## config.mk

```make
export PLATFORM = asap7
export DESIGN_NAME = seq_divider_32bit
export DESIGN_NICKNAME = d
export VERILOG_FILES = /design/src/rtl/div_pkg.sv /design/src/rtl/div_restoring_step.sv /design/src/rtl/seq_divider_32bit.sv
export SDC_FILE = /design/constraint.sdc
export NUM_CORES = 1
export LEC_CHECK = 0
export BUFFER_PORTS_ARGS = -buffer_cell BUFx4_ASAP7_75t_R
export CAP_MARGIN = 20
export CORE_ASPECT_RATIO = 0.9
export CORE_MARGIN = 1
export CORE_UTILIZATION = 50
export CORNER = BC
export DETAILED_ROUTE_END_ITERATION = 8
export PLACE_DENSITY = 0.71
export SYNTH_ARGS = -nofsm -noshare
export SYNTH_HDL_FRONTEND = slang
export SYNTH_SLANG_ARGS = --single-unit
export TNS_END_PERCENT = 30
```

## constraint.sdc

```tcl
# times in ps, capacitances in fF
create_clock -name CLK -period 430 [get_ports CLK]
set_input_delay 21.5 -clock CLK [delete_from_list [all_inputs] [get_ports CLK]]
set_output_delay 21.5 -clock CLK [all_outputs]
set_load 0.5 [all_outputs]
```

## src/rtl/div_pkg.sv

```systemverilog
// Shared constants for the sequential restoring divider: default width,
// counter width and the FSM state encoding.
package div_pkg;

  localparam int DIV_WIDTH = 32;
  localparam int CNT_W     = $clog2(DIV_WIDTH);

  typedef enum logic [2:0] {
    S_IDLE = 3'd0,
    S_RUN  = 3'd1,
    S_FIX  = 3'd2,
    S_ZERO = 3'd3,
    S_DONE = 3'd4
  } state_t;

endpackage

```

## src/rtl/div_restoring_step.sv

```systemverilog
// One restoring division step: shift {rem, quo} left, trial-subtract the divisor,
// keep the difference and set the quotient bit only when it does not go negative.
module div_restoring_step #(
  parameter int W = 32
) (
  input  logic [W-1:0] rem_i,
  input  logic [W-1:0] quo_i,
  input  logic [W-1:0] divisor_i,
  output logic [W-1:0] rem_o,
  output logic [W-1:0] quo_o
);

  logic [W:0]   shifted;
  logic [W+1:0] trial;
  logic         trial_neg;

  assign shifted = {rem_i, quo_i[W-1]};
  assign trial   = {1'b0, shifted} - {2'b00, divisor_i};
  // A non-negative trial is always below 2^W, so any set upper bit means a borrow.
  assign trial_neg = |trial[W+1:W];

  assign rem_o = trial_neg ? shifted[W-1:0] : trial[W-1:0];
  assign quo_o = {quo_i[W-2:0], ~trial_neg};

endmodule

```

## src/rtl/seq_divider_32bit.sv

```systemverilog
// Multi-cycle div/divu: quotient on Low, remainder on High, Done pulse after edge WIDTH+1
// (edge 2 on divide-by-zero); Start is ignored while Busy.
module seq_divider_32bit
  import div_pkg::*;
#(
  parameter int WIDTH = div_pkg::DIV_WIDTH
) (
  input  logic             CLK,
  input  logic             Reset,
  input  logic             Start,
  input  logic             Signed,
  input  logic [WIDTH-1:0] A,
  input  logic [WIDTH-1:0] B,
  output logic             Busy,
  output logic             Done,
  output logic [WIDTH-1:0] High,
  output logic [WIDTH-1:0] Low,
  output logic             DivByZero
);

  localparam int             CW   = $clog2(WIDTH);
  localparam logic [CW-1:0]  LAST = CW'(WIDTH - 1);

  state_t           state_q;
  logic [CW-1:0]    cnt_q;
  logic [WIDTH-1:0] rem_q, quo_q, dvsr_q;
  logic             neg_quo_q, neg_rem_q;
  logic             busy_q, done_q, dbz_q;
  logic [WIDTH-1:0] high_q, low_q;

  logic [WIDTH-1:0] rem_d, quo_d;
  logic [WIDTH-1:0] abs_a, abs_b;
  logic             b_zero;

  assign abs_a  = (Signed && A[WIDTH-1]) ? -A : A;
  assign abs_b  = (Signed && B[WIDTH-1]) ? -B : B;
  assign b_zero = (B == '0);

  div_restoring_step #(.W(WIDTH)) u_step (
    .rem_i     (rem_q),
    .quo_i     (quo_q),
    .divisor_i (dvsr_q),
    .rem_o     (rem_d),
    .quo_o     (quo_d)
  );

  always_ff @(posedge CLK or negedge Reset) begin
    if (!Reset) begin
      state_q   <= S_IDLE;
      cnt_q     <= '0;
      rem_q     <= '0;
      quo_q     <= '0;
      dvsr_q    <= '0;
      neg_quo_q <= 1'b0;
      neg_rem_q <= 1'b0;
      busy_q    <= 1'b0;
      done_q    <= 1'b0;
      dbz_q     <= 1'b0;
      high_q    <= '0;
      low_q     <= '0;
    end else begin
      done_q <= 1'b0;
      case (state_q)
        S_IDLE: begin
          if (Start) begin
            busy_q    <= 1'b1;
            dbz_q     <= 1'b0;
            rem_q     <= '0;
            cnt_q     <= '0;
            dvsr_q    <= abs_b;
            // The zero path reports the raw dividend, so park it in the quotient register.
            quo_q     <= b_zero ? A : abs_a;
            neg_quo_q <= Signed & (A[WIDTH-1] ^ B[WIDTH-1]);
            neg_rem_q <= Signed & A[WIDTH-1];
            state_q   <= b_zero ? S_ZERO : S_RUN;
          end
        end
        S_RUN: begin
          rem_q <= rem_d;
          quo_q <= quo_d;
          cnt_q <= cnt_q + 1'b1;
          if (cnt_q == LAST) state_q <= S_FIX;
        end
        S_FIX: begin
          low_q   <= neg_quo_q ? -quo_q : quo_q;
          high_q  <= neg_rem_q ? -rem_q : rem_q;
          done_q  <= 1'b1;
          state_q <= S_DONE;
        end
        S_ZERO: begin
          // Two cycles here so Done lands after edge 2 of the request.
          if (cnt_q == '0) begin
            cnt_q <= CW'(1);
          end else begin
            cnt_q   <= '0;
            low_q   <= '1;
            high_q  <= quo_q;
            dbz_q   <= 1'b1;
            done_q  <= 1'b1;
            state_q <= S_DONE;
          end
        end
        S_DONE: begin
          busy_q  <= 1'b0;
          state_q <= S_IDLE;
        end
        default: begin
          busy_q  <= 1'b0;
          state_q <= S_IDLE;
        end
      endcase
    end
  end

  assign Busy      = busy_q;
  assign Done      = done_q;
  assign High      = high_q;
  assign Low       = low_q;
  assign DivByZero = dbz_q;

endmodule
```

==> run_summary.xml, run 1 <==
<?xml version="1.0" encoding="UTF-8"?>
<metrics>
  <group name="pwr">
    <metric name="ir_worst_vdd" unit="V">0.00687</metric>
    <metric name="power.static_leakage" unit="nW">137</metric>
    <metric name="design_power_total" unit="mW">4.86</metric>
    <metric name="power.density" unit="nW/um^2">21000</metric>
  </group>
  <group name="global_route">
    <metric name="pin_count_of_the_biggest_net_entering_global_routing" unit="">75</metric>
    <metric name="grt_pass1_vias" unit="">13400</metric>
    <metric name="wire_length_of_the_first_global_routing_pass" unit="um">6740</metric>
    <metric name="gr_usage_total" unit="">0.108</metric>
    <metric name="grt_overflow" unit="">0</metric>
  </group>
  <group name="logic_synthesis">
    <metric name="yosys.area_share.simple" unit="">0.172</metric>
    <metric name="synth_compound_area_frac" unit="">0.269</metric>
    <metric name="syn_inst" unit="">1439</metric>
    <metric name="postSynthAreaPerCell" unit="um^2">0.137</metric>
    <metric name="synth_area_leaders" unit="">DFFASRHQNx1_ASAP7_75t_R (33%), XNOR2x2_ASAP7_75t_R (9.2%), AO21x1_ASAP7_75t_R (5.8%), OA21x2_ASAP7_75t_R (4.9%), AND2x2_ASAP7_75t_R (3.9%)</metric>
    <metric name="seq_area_frac_synth" unit="">0.333</metric>
    <metric name="ys.flop_type" unit="">DFFASRHQNx1_ASAP7_75t_R</metric>
    <metric name="summed_instance_area_of_the_synthesized_netlist" unit="um^2">197</metric>
    <metric name="dominant_combinational_cell_family_by_area_after_synthesis" unit="">compound AO/OA/AOI/OAI gates</metric>
    <metric name="synthXorXnorAreaFrac" unit="">0.137</metric>
    <metric name="fraction_of_post_synthesis_cell_area_in_the_top_cell_type_by_area" unit="">0.333</metric>
    <metric name="yosys_warnings" unit="">1</metric>
    <metric name="postSynthRegisterBits" unit="">173</metric>
    <metric name="synth_cell_types" unit="">44</metric>
    <metric name="synth-async-reset-ratio" unit="">1.00</metric>
    <metric name="yosys.area.top_type" unit="">DFFASRHQNx1_ASAP7_75t_R</metric>
    <metric name="area_share_of_fa_ha_maj_cells_after_synthesis" unit="">0.0177</metric>
  </group>
  <group name="clock_network">
    <metric name="clock_tree.buffer_depth" unit="">2</metric>
    <metric name="cts_htree_levels" unit="">4</metric>
    <metric name="cts-buffers-inserted" unit="">17</metric>
    <metric name="clock_sinks" unit="">173</metric>
    <metric name="clkTransAtPathRegs" unit="ps">15</metric>
    <metric name="total_of_cells_resized_after_clock_tree_synthesis" unit="">0</metric>
    <metric name="cts_setup_buffers" unit="">0</metric>
    <metric name="clock-root-buffer" unit="">BUFx4_ASAP7_75t_R</metric>
    <metric name="cts_tree" unit="">built</metric>
    <metric name="clock_insertion_delay_at_the_later_pin_of_the_skew_report" unit="ps">67</metric>
  </group>
  <group name="cells_and_area">
    <metric name="diodes" unit="">0</metric>
    <metric name="area_delta_synth_final" unit="%">17.4</metric>
    <metric name="nFillCells" unit="">2070</metric>
    <metric name="postLayoutCoreUtil" unit="">0.594</metric>
    <metric name="num-nets-final" unit="">1883</metric>
    <metric name="layout-drive-gt1-share" unit="">0.431</metric>
  </group>
  <group name="critical_path">
    <metric name="rr_worst_depth" unit="">13</metric>
    <metric name="worstPathRequired" unit="ps">481</metric>
    <metric name="cpMaxStageDelayCell" unit="">DFFASRHQNx1_ASAP7_75t_R</metric>
    <metric name="regToRegStartpoint" unit="">dvsr_q[0]</metric>
    <metric name="critical_path.cell_chain" unit="">INVx1 -&gt; AND2x2 -&gt; FAx1 -&gt; MAJx2 -&gt; OA211x2 -&gt; OR3x1 -&gt; AOI211x1 -&gt; OA211x2 -&gt; XNOR2x2 -&gt; BUFx6f -&gt; AND2x2 -&gt; XNOR2x2 -&gt; AO22x1</metric>
    <metric name="timing.rr.end" unit="">rem_q[8]</metric>
    <metric name="worstSetupEndpointType" unit="">register</metric>
    <metric name="critical_path.max_fanout" unit="">32</metric>
    <metric name="setup_slack_reg_to_reg" unit="ps">40</metric>
    <metric name="cpPeakStageDelay" unit="ps">49</metric>
    <metric name="criticalPathCategory" unit="">reg2reg</metric>
    <metric name="worst_path_arrival" unit="ps">441</metric>
    <metric name="cp-start-kind" unit="">register</metric>
  </group>
  <group name="job">
    <metric name="maxCapViolCount" unit="">0</metric>
  </group>
  <group name="floorplan">
    <metric name="die-area" unit="um^2">478</metric>
    <metric name="ios" unit="">135</metric>
    <metric name="fp.dieH" unit="um">20.8</metric>
    <metric name="placementRows" unit="">69</metric>
    <metric name="floorplan.initialDensity" unit="">0.506</metric>
    <metric name="core" unit="um^2">389</metric>
    <metric name="die_width" unit="um">22.9</metric>
  </group>
  <group name="detailed_routing">
    <metric name="first_iter_violations" unit="">395</metric>
    <metric name="routed_wire_length_per_instance" unit="um">2.18</metric>
    <metric name="first_pass_iters" unit="">5</metric>
    <metric name="route.detailed.vias_per_inst" unit="">7.44</metric>
    <metric name="routedLengthm2" unit="um">1550</metric>
    <metric name="top_signal_layer_used" unit="">M5</metric>
    <metric name="m3_length" unit="um">2280</metric>
    <metric name="route.m4.wl" unit="um">331</metric>
    <metric name="detailroute.via_count" unit="">14600</metric>
    <metric name="antenna_violating_nets_post_route" unit="">0</metric>
    <metric name="totalWireLength" unit="um">4280</metric>
    <metric name="drc" unit="">0</metric>
  </group>
  <group name="sta">
    <metric name="report.final.setup_viol" unit="">0</metric>
    <metric name="layout_worst_path_cycle_share" unit="">0.907</metric>
    <metric name="grt_setup_unrepaired" unit="">false</metric>
    <metric name="finalHoldViolations" unit="">4</metric>
    <metric name="totalNegativeSetupSlack" unit="ps">0</metric>
    <metric name="fmaxAchievable" unit="MHz">2560</metric>
    <metric name="worst_case_setup_margin_in_the_final_layout" unit="ps">40.0</metric>
    <metric name="finClkSkew" unit="ps">4.80</metric>
    <metric name="holdWs" unit="ps">-1.52</metric>
    <metric name="relSlewSlack" unit="">0.331</metric>
    <metric name="period_needed" unit="ps">390</metric>
    <metric name="maxSlewViolCount" unit="">0</metric>
    <metric name="tightest_slew" unit="ps">214</metric>
  </group>
  <group name="place">
    <metric name="pre_cts_ws" unit="ps">27.2</metric>
    <metric name="port_buffers" unit="">134</metric>
    <metric name="gp_routability_congestion" unit="">0.566</metric>
    <metric name="hpwl" unit="um">3160</metric>
  </group>
  <group name="hold_path">
    <metric name="min_path_type" unit="">in2async</metric>
  </group>
  <group name="outcome">
    <metric name="run_status" unit="">finished, violations left</metric>
    <metric name="violations_in_the_final_reports" unit="">negative hold slack</metric>
  </group>
</metrics>
-- placed cells by master (no fill, tap or decap), drive strengths merged, types with 6 or more instances in the layout --
| cell | synthesis | layout |
|---|---|---|
| OAI21 | 49 | 49 |
| AO21 | 151 | 151 |
| TIEHI | 1 | 173 |
| DFFASRHQN | 173 | 173 |
| AND4 | 14 | 14 |
| AOI22 | 23 | 23 |
| AO22 | 16 | 16 |
| OR4 | 12 | 12 |
| AND3 | 45 | 45 |
| BUF | 107 | 308 |
| NAND3 | 13 | 13 |
| AOI211 | 6 | 6 |
| XNOR2 | 133 | 133 |
| AND5 | 6 | 6 |
| AOI21 | 39 | 39 |
| NOR2 | 12 | 12 |
| OA211 | 34 | 34 |
| AO32 | 22 | 22 |
| OAI22 | 31 | 31 |
| OR2 | 25 | 25 |
| XOR2 | 33 | 33 |
| OR3 | 54 | 54 |
| NAND2 | 81 | 81 |
| INV | 136 | 148 |
| OA21 | 94 | 94 |
| MAJ | 25 | 25 |
| AND2 | 87 | 87 |
-- how the worst max path moves through the flow --
stage                   start  cells after the start  slack (ps)         to
finish              dvsr_q[0]                     13          40   rem_q[8]
floorplan                B[4]                     13          69  quo_q[17]
global route        dvsr_q[0]                     13          31   rem_q[8]
CTS                 dvsr_q[0]                     13          45   rem_q[8]
detailed placement       B[3]                     12          27  quo_q[29]
global placement         B[3]                     12          27  quo_q[29]
-- power breakdown --
group	leakage, nW	switching (mW)	total [mW]	internal (mW)
registers	20.1	0.402	1.39	0.991
logic	112	1.30	2.96	1.65
clock network	4.26	0.265	0.509	0.244
total	137	1.97	4.86	2.89
-- registers in the layout, summed over array words and instances (netlist names) --
name	cells
dvsr_q	32
Done	1
High	32
rem_q	32
neg_quo_q	1
Busy	1
neg_rem_q	1
state_q	3
DivByZero	1
cnt_q	5
quo_q	32
Low	32
-- logic make-up (layout without fill, tap and decap cells) --
logic type / count (synthesis) / count (layout)
AO/OA/AOI/OAI: 476 / 476
XOR/XNOR: 166 / 166
adder cells (fa/ha/maj): 26 / 26
buffers and inverters: 243 / 458
flip-flops: 173 / 173
other: 1 / 173
AND/OR/NAND/NOR: 354 / 354
-- area by class of cell --
type | count | area, um^2 | area share
Sequential cell | 173 | 65.6 | 0.283
Tap cell | 138 | 4.02 | 0.0174
Tie cell | 173 | 7.57 | 0.0327
Clock inverter | 14 | 1.78 | 0.00769
Inverter | 136 | 5.95 | 0.0257
Multi-Input combinational cell | 1022 | 117 | 0.507
Timing Repair Buffer | 291 | 25.8 | 0.112
Clock buffer | 17 | 3.37 | 0.0146
-- worst max-delay path: cells and delay by family, from the launching register on --
| kind | cells | cell delay, ps |
|---|---|---|
| compound gates | 4 | 94 |
| simple gates | 3 | 72 |
| xor+xnor | 2 | 58 |
| flops | 1 | 49 |
| fa+ha+maj | 2 | 47 |
| buf+inv | 2 | 40 |
-- metal layers --
layer / global-route usage / vias up
M1: - / 5497
M2: 0.244 / 8165
M3: 0.235 / 812
M4: 0.0224 / 146
M5: 0.0245 / 0
M6: 0 / 0
M7: 0 / -
-- Yosys cell counts (2+ instances only) --
master	n
DFFASRHQNx1_ASAP7_75t_R	173
INVx1_ASAP7_75t_R	136
AO21x1_ASAP7_75t_R	131
XNOR2x2_ASAP7_75t_R	113
BUFx2_ASAP7_75t_R	103
OA21x2_ASAP7_75t_R	94
AND2x2_ASAP7_75t_R	87
NAND2x1_ASAP7_75t_R	63
OR3x1_ASAP7_75t_R	50
OAI21x1_ASAP7_75t_R	49
AND3x1_ASAP7_75t_R	44
AOI21x1_ASAP7_75t_R	39
OA211x2_ASAP7_75t_R	34
XOR2x2_ASAP7_75t_R	33
OAI22x1_ASAP7_75t_R	31
MAJx2_ASAP7_75t_R	25
OR2x2_ASAP7_75t_R	25
AOI22x1_ASAP7_75t_R	23
AO32x1_ASAP7_75t_R	22
AO21x2_ASAP7_75t_R	20
XNOR2x1_ASAP7_75t_R	20
NAND2x2_ASAP7_75t_R	18
AO22x1_ASAP7_75t_R	16
AND4x1_ASAP7_75t_R	14
NAND3x1_ASAP7_75t_R	13
NOR2x1_ASAP7_75t_R	12
OR4x1_ASAP7_75t_R	9
AND5x1_ASAP7_75t_R	6
AOI211x1_ASAP7_75t_R	6
AO221x1_ASAP7_75t_R	5
OR5x1_ASAP7_75t_R	4
AO31x2_ASAP7_75t_R	3
OR3x4_ASAP7_75t_R	3
OR4x2_ASAP7_75t_R	3
BUFx12f_ASAP7_75t_R	2
BUFx6f_ASAP7_75t_R	2
-- stage by stage --
stage                     area, um^2  hold slack (ps)  std cells
after floorplan                  205             4.60       1611
after global placement           216             38.3       1795
after detailed placement         216             38.7       1795
after CTS                        231            0.180       1959
after global routing             231           -0.707       1964
final                            231            -1.52       1964
-- what timing repair did --
item	CTS	global route
hold endpoints to repair	146	4
setup endpoints to repair	0	0
hold buffers	133	4
Note: power is estimated with default switching activity, not from simulation.
==> run 2, diff against run 1 <==
Settings changed: CTS_BUF_LIST set to BUFx8_ASAP7_75t_R.
==> run_summary.xml, run 2 (synthesis gave the netlist of run 1 again) <==
<?xml version="1.0" encoding="UTF-8"?>
<metrics>
  <group name="outcome">
    <metric name="run_status" unit="">finished, final reports clean</metric>
  </group>
  <group name="detailed_routing">
    <metric name="drc" unit="">0</metric>
    <metric name="detailroute.via_count" unit="">14300</metric>
    <metric name="route.detailed.vias_per_inst" unit="">7.65</metric>
    <metric name="routed_wire_length_per_instance" unit="um">2.24</metric>
    <metric name="first_iter_violations" unit="">318</metric>
    <metric name="first_pass_iters" unit="">4</metric>
    <metric name="route.m4.wl" unit="um">328</metric>
    <metric name="m3_length" unit="um">2200</metric>
    <metric name="totalWireLength" unit="um">4170</metric>
    <metric name="antenna_violating_nets_post_route" unit="">0</metric>
    <metric name="routedLengthm2" unit="um">1530</metric>
  </group>
  <group name="critical_path">
    <metric name="criticalPathCategory" unit="">reg2reg</metric>
    <metric name="worst_path_arrival" unit="ps">432</metric>
    <metric name="critical_path.max_fanout" unit="">32</metric>
    <metric name="worstSetupEndpointType" unit="">register</metric>
    <metric name="worstPathRequired" unit="ps">468</metric>
    <metric name="cp-start-kind" unit="">register</metric>
  </group>
  <group name="place">
    <metric name="area_of_placed_instances" unit="um^2">216</metric>
    <metric name="pre_cts_ws" unit="ps">27.2</metric>
    <metric name="gp_routability_congestion" unit="">0.566</metric>
    <metric name="hpwl" unit="um">3160</metric>
    <metric name="port_buffers" unit="">134</metric>
    <metric name="dp_cells" unit="">1795</metric>
  </group>
  <group name="floorplan">
    <metric name="placementRows" unit="">69</metric>
    <metric name="fp.dieH" unit="um">20.8</metric>
    <metric name="ios" unit="">135</metric>
    <metric name="die_width" unit="um">22.9</metric>
    <metric name="core" unit="um^2">389</metric>
    <metric name="die-area" unit="um^2">478</metric>
    <metric name="floorplan.initialDensity" unit="">0.506</metric>
  </group>
  <group name="cells_and_area">
    <metric name="ff_latch_area" unit="um^2">65.6</metric>
    <metric name="most_frequent_cells_in_the_layout" unit="">DFFASRHQNx1_ASAP7_75t_R (173), TIEHIx1_ASAP7_75t_R (173), INVx1_ASAP7_75t_R (136)</metric>
    <metric name="multiInputGateArea" unit="um^2">117</metric>
    <metric name="num-nets-final" unit="">1781</metric>
    <metric name="diodes" unit="">0</metric>
    <metric name="area_delta_synth_final" unit="%">13.4</metric>
    <metric name="nFillCells" unit="">2078</metric>
    <metric name="layout-drive-gt1-share" unit="">0.397</metric>
    <metric name="final_cells" unit="">1862</metric>
    <metric name="layout.cell_area.non_filler" unit="um^2">224</metric>
  </group>
  <group name="clock_network">
    <metric name="clock-root-buffer" unit="">BUFx8_ASAP7_75t_R</metric>
    <metric name="total_of_cells_resized_after_clock_tree_synthesis" unit="">0</metric>
    <metric name="clock_insertion_delay_at_the_later_pin_of_the_skew_report" unit="ps">53</metric>
    <metric name="cts_tree" unit="">built</metric>
    <metric name="clock_tree.buffer_depth" unit="">2</metric>
    <metric name="cts_htree_levels" unit="">4</metric>
    <metric name="cts-buffers-inserted" unit="">17</metric>
    <metric name="clkTransAtPathRegs" unit="ps">15</metric>
    <metric name="clock_sinks" unit="">173</metric>
  </group>
  <group name="global_route">
    <metric name="grt_overflow" unit="">0</metric>
    <metric name="grt_pass1_vias" unit="">12800</metric>
    <metric name="pin_count_of_the_biggest_net_entering_global_routing" unit="">78</metric>
    <metric name="gr_usage_total" unit="">0.105</metric>
    <metric name="wire_length_of_the_first_global_routing_pass" unit="um">6520</metric>
  </group>
  <group name="sta">
    <metric name="relSlewSlack" unit="">0.309</metric>
    <metric name="finalHoldViolations" unit="">0</metric>
    <metric name="report.final.setup_viol" unit="">0</metric>
    <metric name="layout_worst_path_cycle_share" unit="">0.917</metric>
    <metric name="period_needed" unit="ps">394</metric>
    <metric name="totalNegativeSetupSlack" unit="ps">0</metric>
    <metric name="tightest_slew" unit="ps">221</metric>
    <metric name="worst_case_setup_margin_in_the_final_layout" unit="ps">35.5</metric>
    <metric name="maxSlewViolCount" unit="">0</metric>
    <metric name="grt_setup_unrepaired" unit="">false</metric>
    <metric name="fmaxAchievable" unit="MHz">2530</metric>
    <metric name="finClkSkew" unit="ps">4.86</metric>
  </group>
  <group name="job">
    <metric name="maxCapViolCount" unit="">0</metric>
  </group>
  <group name="pwr">
    <metric name="ir_worst_vdd" unit="V">0.00635</metric>
    <metric name="power.density" unit="nW/um^2">21400</metric>
    <metric name="power.static_leakage" unit="nW">132</metric>
  </group>
  <group name="hold_path">
    <metric name="min_path_type" unit="">in2reg</metric>
  </group>
</metrics>
-- run 2: cell types whose count changed in the layout (fill, tap and decap cells not counted), sizes merged --
cell / before / now
BUF: 308 / 206
-- run 2: area by class of cell --
class,count,share of cell area
Tie cell,173,0.0338
Multi-Input combinational cell,1022,0.525
Timing Repair Buffer,189,0.0822
Clock buffer,17,0.0133
Tap cell,138,0.0180
Sequential cell,173,0.293
Clock inverter,14,0.00795
Inverter,136,0.0266
-- run 2: critical path: stages, from the launching register on --
cell and delay, ps:
DFFASRHQNx1_ASAP7_75t_R 49, INVx1_ASAP7_75t_R 15, AND2x2_ASAP7_75t_R 19, FAx1_ASAP7_75t_R 20, MAJx2_ASAP7_75t_R 27, OA211x2_ASAP7_75t_R 23, OR3x1_ASAP7_75t_R 27, AOI211x1_ASAP7_75t_R 27
OA211x2_ASAP7_75t_R 29, XNOR2x2_ASAP7_75t_R 38, BUFx6f_ASAP7_75t_R 25, OA21x2_ASAP7_75t_R 25, XNOR2x2_ASAP7_75t_R 20, AO22x1_ASAP7_75t_R 15
-- run 2: repair_timing --
item                                   in CTS  in global routing
setup buffers                               0                  0
endpoints found under the hold margin      40                  5
hold buffers                               33                  2
-- run 2: worst paths after layout --
check / from / cells after the start / to / slack, ps
worst max-delay path: dvsr_q[0] / 13 / rem_q[7] / 36
worst min-delay path: A[2] / 3 / quo_q[2] / 3
worst max register to register: dvsr_q[0] / 13 / rem_q[7] / 36
worst min register to register: Low[28] / 1 / Low[28] / 39
max in group asynchronous: Reset / 4 / rem_q[22] / 309
min in group asynchronous: Reset / 3 / Low[3] / 3
-- run 2: where the power goes --
part	switching, mW	internal (mW)	total, mW
clock	0.255	0.203	0.458
sequential	0.401	0.990	1.39
combinational	1.30	1.63	2.93
total	1.95	2.82	4.78
-- run 2: stage by stage --
step	hold WS, ps	total power, mW	util
final	3.46	4.78	0.574
after global placement	38.3	4.29	0.555
after detailed placement	38.7	4.32	0.555
after CTS	0.203	4.78	0.573
after floorplan	4.60	3.86	-
after global routing	0.407	4.94	0.574
-- run 2: per-layer routing --
metal / global-route usage / vias to the layer above / part of all wire
M1: - / 5293 / -
M2: 0.239 / 7993 / 0.37
M3: 0.224 / 828 / 0.53
M4: 0.0242 / 137 / 0.079
M5: 0.0239 / 0 / 0.029
M6: 0 / 0 / 0
M7: 0 / - / 0
